<file path="src/rtl/sixteen_bit_priority_encoder.sv">
// rtl/sixteen_bit_priority_encoder.sv - registered 16-input priority encoder
// Optional macro PRIOENC_MULTI_EN adds a registered "two or more requests" flag.
module sixteen_bit_priority_encoder #(
    parameter int LSB_PRIORITY = 0
) (
    input  logic        clk,
    input  logic        rst_n,
    input  logic        en,
    input  logic [15:0] A,
    output logic [3:0]  Y,
    output logic        valid
`ifdef PRIOENC_MULTI_EN
    ,
    output logic        multi
`endif
);

    logic [3:0] w_idx;
    logic       w_any;
    logic [3:0] r_y;
    logic       r_valid;

    // Later loop iterations overwrite earlier ones, so scan order sets priority.
    always_comb begin
        w_idx = 4'd0;
        if (LSB_PRIORITY == 0) begin
            for (int i = 0; i < 16; i++) begin
                if (A[i]) w_idx = 4'(i);
            end
        end else begin
            for (int i = 15; i >= 0; i--) begin
                if (A[i]) w_idx = 4'(i);
            end
        end
    end

    assign w_any = |A;

    always_ff @(posedge clk or negedge rst_n) begin
        if (!rst_n) begin
            r_y     <= 4'd0;
            r_valid <= 1'b0;
        end else if (en) begin
            r_y     <= w_idx;
            r_valid <= w_any;
        end
    end

    assign Y     = r_y;
    assign valid = r_valid;

`ifdef PRIOENC_MULTI_EN
    logic w_multi;
    logic r_multi;

    // Clearing the lowest set bit leaves something behind only if 2+ bits were set.
    assign w_multi = |(A & (A - 16'd1));

    always_ff @(posedge clk or negedge rst_n) begin
        if (!rst_n) begin
            r_multi <= 1'b0;
        end else if (en) begin
            r_multi <= w_multi;
        end
    end

    assign multi = r_multi;
`endif

endmodule

</file>
<file path="config.mk">
export PLATFORM = ihp-sg13g2
export DESIGN_NAME = sixteen_bit_priority_encoder
export DESIGN_NICKNAME = d
export VERILOG_FILES = /design/src/rtl/sixteen_bit_priority_encoder.sv
export SDC_FILE = /design/constraint.sdc
export NUM_CORES = 1
export LEC_CHECK = 0
export BUFFER_PORTS_ARGS = -buffer_cell sg13g2_buf_2
export CAP_MARGIN = 30
export CORE_AREA = 24 24 87 90
export DETAILED_ROUTE_END_ITERATION = 10
export DIE_AREA = 0 0 111 114
export GPL_TIMING_DRIVEN = 0
export MAX_ROUTING_LAYER = Metal4
export PLACE_DENSITY = 0.32
export REMOVE_ABC_BUFFERS = 1
export SLEW_MARGIN = 40
export SYNTH_ARGS = -nofsm -noshare
export SYNTH_HDL_FRONTEND = slang
export SYNTH_SLANG_ARGS = --single-unit
</file>
<file path="constraint.sdc">
create_clock -name clk -period 0.8 [get_ports clk]
set_input_delay 0.08 -clock clk [delete_from_list [all_inputs] [get_ports clk]]
set_output_delay 0.08 -clock clk [all_outputs]
set_load 0.02 [all_outputs]
</file>
<file path="ihp-sg13g2_excerpts/config.mk">
# From ihp-sg13g2/config.mk (excerpt)
# A value set with ?= is a default, which the design's own settings replace.
export DONT_USE_CELLS += \
sg13g2_lgcp_1 \
sg13g2_sighold \
sg13g2_slgcp_1 \
sg13g2_dfrbp_2
export MIN_ROUTING_LAYER    ?= Metal2
export MAX_ROUTING_LAYER    ?= Metal5
</file>
<file path="ihp-sg13g2_excerpts/tech.lef">
# From ihp-sg13g2/lef/sg13g2_tech.lef (excerpt)
LAYER Metal1
  TYPE ROUTING ;
  DIRECTION HORIZONTAL ;
  PITCH 0.42 ;
  WIDTH 0.16 ;
END Metal1
LAYER Metal2
  TYPE ROUTING ;
  DIRECTION VERTICAL ;
  PITCH 0.48 ;
  WIDTH 0.20 ;
END Metal2
LAYER Metal3
  TYPE ROUTING ;
  DIRECTION HORIZONTAL ;
  PITCH 0.42 ;
  WIDTH 0.20 ;
END Metal3
LAYER Metal4
  TYPE ROUTING ;
  DIRECTION VERTICAL ;
  PITCH 0.48 ;
  WIDTH 0.20 ;
END Metal4
LAYER Metal5
  TYPE ROUTING ;
  DIRECTION HORIZONTAL ;
  PITCH 0.42 ;
  WIDTH 0.20 ;
END Metal5
# From ihp-sg13g2/lef/sg13g2_stdcell.lef (excerpt)
SITE CoreSite
  CLASS CORE ;
  SIZE 0.48 BY 3.78 ;
END CoreSite
</file>
<file path="ihp-sg13g2_excerpts/setRC.tcl">
# From ihp-sg13g2/setRC.tcl (excerpt)
# Resistance in kohm and capacitance in pF, per um of wire. Final timing uses extracted values instead.
set_layer_rc -layer Metal2 -resistance 2.53519E-03 -capacitance 1.69121E-04
set_layer_rc -layer Metal3 -resistance 1.54329E-03 -capacitance 1.82832E-04
set_layer_rc -layer Metal4 -resistance 6.31424E-04 -capacitance 1.66454E-04
set_layer_rc -layer Metal5 -resistance 6.84051E-04 -capacitance 8.57431E-05
set_wire_rc -signal -resistance 2.07259E-03 -capacitance 1.73072E-04
set_wire_rc -clock -resistance 2.48603E-03 -capacitance 1.44812E-04
</file>
<file path="ihp-sg13g2_excerpts/cells.lib">
/* Parts of the Liberty data used for synthesis and timing (excerpt, values as in the source).
   Cells: for some kinds of gate, the type with the most total area after synthesis of the first
   run. Some cells of the worst setup path after synthesis of the first run are included. Some of
   that path's arcs have their delay table, in full. Where several tables fit an arc's edges, the
   slowest sets its delay; tables that set no delay on this path are left out. The other tables are
   samples, cut to their first index points. Everything else is left out. */
/* ihp-sg13g2/lib/sg13g2_stdcell_typ_1p20V_25C.lib */
library (sg13g2_stdcell_typ_1p20V_25C) {
  delay_model : table_lookup;
  capacitive_load_unit (1,pf);
  leakage_power_unit : "1pW";
  time_unit : "1ns";
  voltage_unit : "1V";
  input_threshold_pct_fall : 50;
  input_threshold_pct_rise : 50;
  nom_temperature : 25;
  nom_voltage : 1.2;
  output_threshold_pct_fall : 50;
  output_threshold_pct_rise : 50;
  slew_lower_threshold_pct_fall : 20;
  slew_lower_threshold_pct_rise : 20;
  slew_upper_threshold_pct_fall : 80;
  slew_upper_threshold_pct_rise : 80;
  operating_conditions (sg13g2_stdcell_typ_1p20V_25C) {
    process : 1;
    temperature : 25;
    voltage : 1.2;
  }
  power_lut_template (POWER_7x7ds1) {
    variable_1 : input_transition_time;
    variable_2 : total_output_net_capacitance;
  }
  lu_table_template (TIMING_DELAY_7x7ds1) {
    variable_1 : input_net_transition;
    variable_2 : total_output_net_capacitance;
  }
  power_lut_template (passive_POWER_7x1ds1) {
    variable_1 : input_transition_time;
  }
  cell (sg13g2_dfrbpq_1) {
    area : 48.9888;
    cell_leakage_power : 510.516;
    pin (Q) {
      direction : "output";
      function : "IQ";
      max_capacitance : 0.3;
      timing () {
        related_pin : "CLK";
        timing_sense : non_unate;
        timing_type : rising_edge;
        cell_rise (TIMING_DELAY_7x7ds1) {
          index_1 ("0.0186, 0.0966, 0.174, 0.3294, 0.6408, 1.263, 2.5074");
          index_2 ("0.001, 0.0234, 0.039, 0.0648, 0.108, 0.18, 0.3");
          values ( \
            "0.156312, 0.221556, 0.264872, 0.336742, 0.456284, 0.655461, 0.98727", \
            "0.193883, 0.259702, 0.303134, 0.374646, 0.494267, 0.693571, 1.02603", \
            "0.219552, 0.28525, 0.328671, 0.400172, 0.519756, 0.718981, 1.05283", \
            "0.258003, 0.323679, 0.367198, 0.438686, 0.558207, 0.75734, 1.0894", \
            "0.313349, 0.378983, 0.422406, 0.494019, 0.613563, 0.812697, 1.14462", \
            "0.389671, 0.455303, 0.498808, 0.570266, 0.689911, 0.889149, 1.22102", \
            "0.492522, 0.55849, 0.601935, 0.673454, 0.793027, 0.992345, 1.32417" \
          );
        }
      }
    }
    pin (CLK) {
      direction : "input";
      capacitance : 0.00276968;
      internal_power () {
        rise_power (passive_POWER_7x1ds1) {
          index_1 ("0.0186, 0.0966");
          values ( \
            "0.0110468, 0.0106605" \
          );
        }
      }
    }
    pin (D) {
      direction : "input";
      capacitance : 0.00141962;
    }
    pin (RESET_B) {
      direction : "input";
      capacitance : 0.00508666;
    }
    ff (IQ,IQN) {
      clear : "RESET_B'";
      clocked_on : "CLK";
      next_state : "D";
    }
  }
  cell (sg13g2_inv_1) {
    area : 5.4432;
    cell_leakage_power : 63.0032;
    pin (Y) {
      direction : "output";
      function : "!(A)";
      max_capacitance : 0.3;
    }
    pin (A) {
      direction : "input";
      capacitance : 0.00286745;
    }
  }
  cell (sg13g2_nor3_1) {
    area : 9.072;
    cell_leakage_power : 95.0841;
    pin (Y) {
      direction : "output";
      function : "!(A+B+C)";
      max_capacitance : 0.3;
      timing () {
        related_pin : "C";
        timing_sense : negative_unate;
        timing_type : combinational;
        cell_rise (TIMING_DELAY_7x7ds1) {
          index_1 ("0.0186, 0.0966, 0.174, 0.3294, 0.6408, 1.263, 2.5074");
          index_2 ("0.001, 0.0234, 0.039, 0.0648, 0.108, 0.18, 0.3");
          values ( \
            "0.05497, 0.255903, 0.392517, 0.618077, 0.995398, 1.62475, 2.67217", \
            "0.079928, 0.28532, 0.42247, 0.648649, 1.02742, 1.6559, 2.70405", \
            "0.0963977, 0.315647, 0.452484, 0.678887, 1.0568, 1.68655, 2.73439", \
            "0.11943, 0.375461, 0.516709, 0.74326, 1.12112, 1.75048, 2.79877", \
            "0.152682, 0.473243, 0.633798, 0.873176, 1.25466, 1.88333, 2.93113", \
            "0.200094, 0.611651, 0.809913, 1.09075, 1.50509, 2.14683, 3.19143", \
            "0.268871, 0.802406, 1.05985, 1.41127, 1.91209, 2.6306, 3.7215" \
          );
        }
      }
      internal_power () {
        related_pin : "C";
        rise_power (POWER_7x7ds1) {
          index_1 ("0.0186, 0.0966");
          index_2 ("0.001, 0.0234, 0.039");
          values ( \
            "0.00333837, 0.00370559, 0.00369836", \
            "0.00318666, 0.00346449, 0.00348144" \
          );
        }
      }
    }
    pin (A) {
      direction : "input";
      capacitance : 0.00301098;
    }
    pin (B) {
      direction : "input";
      capacitance : 0.00302226;
    }
    pin (C) {
      direction : "input";
      capacitance : 0.00289876;
    }
  }
  cell (sg13g2_o21ai_1) {
    area : 9.072;
    pin (Y) {
      direction : "output";
      function : "!((A1+A2)*B1)";
      max_capacitance : 0.3;
      timing () {
        related_pin : "B1";
        timing_sense : negative_unate;
        timing_type : combinational;
        when : "(!A1 * A2)";
        cell_fall (TIMING_DELAY_7x7ds1) {
          index_1 ("0.0186, 0.0966, 0.174, 0.3294, 0.6408, 1.263, 2.5074");
          index_2 ("0.001, 0.0234, 0.039, 0.0648, 0.108, 0.18, 0.3");
          values ( \
            "0.0305325, 0.125421, 0.189685, 0.295857, 0.473533, 0.769475, 1.2627", \
            "0.0513187, 0.164905, 0.230136, 0.336448, 0.514298, 0.81075, 1.30396", \
            "0.0623565, 0.198658, 0.268314, 0.376429, 0.554242, 0.850408, 1.34397", \
            "0.0764785, 0.250706, 0.332275, 0.450627, 0.633447, 0.929889, 1.42266", \
            "0.0946925, 0.325776, 0.429484, 0.57201, 0.778373, 1.08925, 1.58432", \
            "0.116567, 0.429012, 0.565673, 0.750947, 1.00547, 1.36629, 1.89842", \
            "0.139551, 0.558188, 0.747135, 0.995308, 1.33004, 1.78661, 2.42144" \
          );
        }
      }
    }
    pin (A1) {
      direction : "input";
      capacitance : 0.00337155;
    }
    pin (A2) {
      direction : "input";
      capacitance : 0.0033406;
    }
    pin (B1) {
      direction : "input";
      capacitance : 0.00320963;
    }
  }
}
</file>
The excerpt's cells in the synthesized netlist of the first run
instances and area
  library cell                   number  total area (µm²)
  dfrbpq_1                       5       244.9
  nor3_1                         5       45.4
  inv_1                          7       38.1
  o21ai_1                        4       36.3
  types not in the excerpt (10)  24      252.1
  all cells                      45      616.8

Slew, load and delay along the worst setup path after synthesis of the first run
No wires, ideal clock.

launch
  path type = register to register
  clock arrival at the launching flip-flop = 0.0000 ns

arcs
  library cell  timing arc  edges         slew at the input (ns)  output load (pF)  cell delay (ns)  output arrival (ns)
  dfrbpq_1      CLK to Q    rise to rise  0.0000                  0.0230            0.2113           0.2113
  nor2_1        B to Y      rise to fall  0.1016                  0.0053            0.0589           0.2702
  nor3_1        C to Y      fall to rise  0.0395                  0.0033            0.0824           0.3526
  o21ai_1       B1 to Y     rise to fall  0.0840                  0.0032            0.0586           0.4112
  o21ai_1       A2 to Y     fall to rise  0.0430                  0.0014            0.0706           0.4818

at the end point
  data arrival time = 0.4818 ns
  data required time = 0.6730 ns
  slack = 0.1912 ns

==> impl_metrics.csv, run 1 <==
group,metric,value,unit
worst_setup_path,cp-end-kind,"flip-flop",
worst_setup_path,worstSetupPathType,"reg2reg",
route,drc,0,
timing,hold_viol,0,
grt,grtUsageTotal,2.85,%
timing,rsz0062_at_grt,"false",
grt,antenna_found_initial,0,
clocking,post_cts_resized,0,
clocking,clkTransAtPathRegs,0.04,ns
floorplanning,core.rowCount,16,
route,wl_per_cell,24.9,µm
worst_setup_path,reg2reg_from,"Y[0]",
route,drt_iter0_drc,20,
worst_setup_path,crit_fanout,2,
timing,fin_hold_ws,0.152,ns
route,routed-wl-metal3,879,µm
floorplanning,die_area,12700,µm²
grt,grt_pass1_vias,442,
floorplanning,coreArea,3800,µm²
power,peakVddDrop,0.718,mV
clocking,htreeDepth,1,
logic_synthesis,ys_types,14,
timing,setup_viol,0,
clocking,tritoncts,"done",
route,first_pass_iters,3,
timing,fin_skew,0,ns
grt,grt_pass1_wl,2660,µm
clocking,clock_sink_count,5,
clocking,clk_path_buf_depth,2,
logic_synthesis,synth_area_per_cell,13.7,µm²
timing,worst_slew_pin_slew,0.142,ns
grt,grt_start_max_net_pins,6,
worst_setup_path,r2r_cells,4,
logic_synthesis,ys_ff_latch,5,
power,power_density,648,nW/µm²
clocking,cts_setup_buffers,0,
timing,drv_fanout,0,
floorplanning,die_y,114,µm
placed_design,numPlacedInstances,68,
layout,syn_to_final_growth,39.1,%
grt,globalRoute.totalOverflow,0,
route,wl_metal4,2,µm
layout,drive_gt1_share,40.3,%
timing,drv_slew,0,
layout,layout_common_cells,"26 x buf_2, 8 x inv_1, 5 x dfrbpq_1, 5 x nor3_1",
worst_hold_path,min_path_type,"in2async",
clocking,cts_buffers,3,
logic_synthesis,yosysWarnings,1,
route,num_vias,373,
timing,post-route-period-util,76.0,%
logic_synthesis,yosysSeqAreaShare,39.7,%
layout,diodes,0,
power,leakage,182,nW
worst_setup_path,critPathLaunchType,"flip-flop",
route,detail-route-antenna-nets,0,
timing,max_freq,1650,MHz
layout,final_cells,72,
flow_run,maxCapViolCount,0,
floorplanning,start_util,16.2,%
placed_design,io_buffers,23,
worst_setup_path,r2r_slack,0.19,ns
timing,slew_headroom,94.3,%
worst_setup_path,arrival,0.62,ns
floorplanning,tapCellCount,0,
logic_synthesis,syn_inst,45,
clocking,clk_latency,0.14,ns
layout,fillers,298,
clocking,root_buffer,"buf_2",
worst_setup_path,r2r-end,"Y[0]",
worst_setup_path,required,0.81,ns
placed_design,globalplace.congestion,0.623,
route,wl_metal2,910,µm
timing,tns,0,ns
route,wirelength,1790,µm
layout,nets,92,
floorplanning,die_width,111,µm
clocking,ctsHoldBuffers,0,
floorplanning,ioPinCount,24,
layout,layout_commonest_cell,"buf_2",
timing,min_period,0.608,ns
placed_design,hpwlAfterDp,1590,µm
status,status,"complete, no violations",
route,vias_per_cell,5.18,
logic_synthesis,syn_area,617,µm²
where the power goes:
part | internal [W] | switching, W | total (W)
registers | 0.000321 | 0.00000281 | 0.000324
clock network | 0.0000772 | 0.0000622 | 0.000140
logic | 0.0000448 | 0.0000472 | 0.0000919
total | 0.000443 | 0.000112 | 0.000556
through the flow:
stage	worst slack [ns]	instance area, µm²	total power [W]	utilization, %
after floorplan	0.191	617	0.000362	-
after CTS	0.190	858	0.000561	22.6
final	0.192	858	0.000556	22.6
after global routing	0.144	858	0.000582	22.6
after detailed placement	0.113	826	0.000421	21.7
after global placement	0.112	826	0.000422	21.7
worst max-delay path: stages (launching register included):
cell	delay (ns)
dfrbpq_1	0.18
nor2_1	0.04
nor3_1	0.10
o21ai_1	0.07
o21ai_1	0.09
per-layer routing:
metal / vias up / GRT usage [%] / share of wire, %
Metal1: 214 / - / -
Metal2: 157 / 4.82 / 51
Metal3: 2 / 3.50 / 49
Metal4: 0 / 0 / 0.11
Metal5: - / - / 0
state kept, by name, indices dropped and copies added, names as in the netlist:
name and count:
valid 1, Y 4
cell type report:
class	count	area, µm²	share of cell area [%]
sequential	5	245	28.5
multi-input combinational	33	334	38.9
inverter	7	38.1	4.44
timing repair buffer	23	209	24.3
clock buffer	3	27.2	3.17
clock inverter	1	5.44	0.634
cell usage after synthesis, drive strengths merged:
cell type	number	area (µm²)
nand2b	2	23.6
a21oi	3	27.2
nor4	5	76.2
a22oi	3	32.5
and2	3	27.2
inv	7	38.1
dfrbpq	5	245
nor2b	2	18.1
o21ai	4	36.3
nor3	5	45.4
nor2	4	29.0
or2	2	18.1
worst max-delay path by stage:
stage,from,to,slack (ns)
global placement,A[15],valid,0.11
global route,Y[0],Y[0],0.14
finish,Y[0],Y[0],0.19
detailed placement,A[15],valid,0.11
floorplan,Y[0],Y[0],0.19
CTS,Y[0],Y[0],0.19
logic make-up (layout without fill, tap and decap cells):
family	Yosys count	count (layout)	synth area share, %
compound gates	10	10	15.6
simple gates	23	23	38.5
flops	5	5	39.7
buf+inv	7	34	6.18
(Power assumes the default switching activity.)
==> inputs of run 2 (changes only) <==
--- a/config.mk
+++ b/config.mk
@@ -12,7 +12,7 @@
 export DIE_AREA = 0 0 111 114
 export GPL_TIMING_DRIVEN = 0
 export MAX_ROUTING_LAYER = Metal4
-export PLACE_DENSITY = 0.32
+export PLACE_DENSITY = 0.31
 export REMOVE_ABC_BUFFERS = 1
 export SLEW_MARGIN = 40
 export SYNTH_ARGS = -nofsm -noshare
==> impl_metrics.csv, run 2 (synthesis results as in run 1) <==
group,metric,value,unit
grt,antenna_found_initial,0,
worst_setup_path,r2r-end,"Y[0]",
clocking,clkTransAtPathRegs,0.04,ns
route,wl_metal2,926,µm
worst_setup_path,crit_fanout,2,
floorplanning,tapCellCount,0,
clocking,clock_sink_count,5,
floorplanning,die_y,114,µm
route,drt_iter0_drc,19,
route,wirelength,1840,µm
route,highest_layer,"Metal4",
worst_setup_path,r2r_cells,4,
layout,design_area,858,µm²
clocking,clk_latency,0.15,ns
floorplanning,die_area,12700,µm²
floorplanning,die_width,111,µm
clocking,cts_setup_buffers,0,
worst_setup_path,critPathLaunchType,"flip-flop",
layout,diodes,0,
layout,fillers,301,
timing,rsz0062_at_grt,"false",
layout,layout_common_cells,"26 x buf_2, 8 x inv_1, 5 x dfrbpq_1, 5 x nor3_1",
timing,drv_fanout,0,
power,power_density,655,nW/µm²
worst_setup_path,cp-end-kind,"flip-flop",
placed_design,dpl_cell_area,826,µm²
layout,syn_to_final_growth,39.1,%
layout,largest_reg_flops,4,
flow_run,maxCapViolCount,0,
power,leakage,182,nW
layout,nets,92,
timing,setup_viol,0,
route,first_pass_iters,2,
status,status,"complete, no violations",
clocking,clk_path_buf_depth,2,
placed_design,globalplace.congestion,0.610,
layout,drive_gt1_share,40.3,%
floorplanning,coreArea,3800,µm²
route,drc,0,
worst_setup_path,required,0.82,ns
grt,grt_pass1_wl,2790,µm
worst_setup_path,r2r_slack,0.21,ns
timing,drv_slew,0,
timing,post-route-period-util,73.7,%
route,num_vias,372,
timing,hold_viol,0,
route,wl_metal4,6,µm
placed_design,io_buffers,23,
grt,grt_start_max_net_pins,6,
worst_setup_path,reg2reg_from,"Y[0]",
route,wl_per_cell,25.6,µm
floorplanning,core.rowCount,16,
clocking,ctsHoldBuffers,0,
worst_setup_path,worstSetupPathType,"reg2reg",
clocking,htreeDepth,1,
route,vias_per_cell,5.17,
timing,tns,0,ns
power,peakVddDrop,1.85,mV
route,routed-wl-metal3,906,µm
placed_design,hpwlAfterDp,1620,µm
worst_hold_path,min_path_type,"in2async",
clocking,post_cts_resized,0,
route,detail-route-antenna-nets,0,
grt,globalRoute.totalOverflow,0,
clocking,root_buffer,"buf_2",
timing,worst_slew_pin_slew,0.153,ns
floorplanning,ioPinCount,24,
grt,grtUsageTotal,3.00,%
timing,min_period,0.590,ns
timing,slew_headroom,93.9,%
clocking,cts_buffers,3,
layout,layout_commonest_cell,"buf_2",
timing,fin_skew,0,ns
worst_setup_path,arrival,0.61,ns
grt,grt_pass1_vias,459,
floorplanning,start_util,16.2,%
clocking,tritoncts,"done",
timing,max_freq,1700,MHz
-- run 2: cell counts in the layout (fill, tap and decap cells not counted) --
Identical to the previous run, type by type.
-- run 2: routing by layer --
layer   up-vias  track usage, %
Metal1      214               -
Metal2      156            4.97
Metal3        2            3.75
Metal4        0               0
Metal5        -               -
-- run 2: metrics by stage --
step / utilization (%) / setup slack [ns] / hold slack, ns / cells / power [W]
2_1_floorplan: - / 0.191 / 0.177 / 45 / 0.000362
3_3_place_gp: 21.7 / 0.0717 / 0.280 / 68 / 0.000422
3_5_place_dp: 21.7 / 0.0949 / 0.284 / 68 / 0.000421
4_1_cts: 22.6 / 0.201 / 0.149 / 72 / 0.000569
5_1_grt: 22.6 / 0.144 / 0.137 / 72 / 0.000600
6_report: 22.6 / 0.210 / 0.149 / 72 / 0.000562
-- run 2: layout make-up --
type / count / area (µm²) / area share, %
clock buffer: 3 / 27.2 / 3.17
clock inverter: 1 / 5.44 / 0.634
timing repair buffer: 23 / 209 / 24.3
multi-input combinational: 33 / 334 / 38.9
sequential: 5 / 245 / 28.5
inverter: 7 / 38.1 / 4.44
-- run 2: how the worst max path moves through the flow --
stage | startpoint | end | slack [ns] | cells past startpoint
after global routing | Y[0] | Y[0] | 0.14 | 4
after global placement | A[15] | valid | 0.07 | 5
after CTS | Y[0] | Y[0] | 0.20 | 4
after floorplan | Y[0] | Y[0] | 0.19 | 4
after detailed placement | A[15] | valid | 0.09 | 5
final | Y[0] | Y[0] | 0.21 | 4
-- run 2: worst max-delay path, cell delays in order, from the launching register on --
cell and delay [ns]:
dfrbpq_1 0.19, nor2_1 0.05, nor3_1 0.10, o21ai_1 0.07
o21ai_1 0.07
-- run 2: power by group --
part	total (W)	switching [W]	internal (W)
combinational	0.0000915	0.0000467	0.0000447
sequential	0.000324	0.00000289	0.000321
clock	0.000146	0.0000687	0.0000774
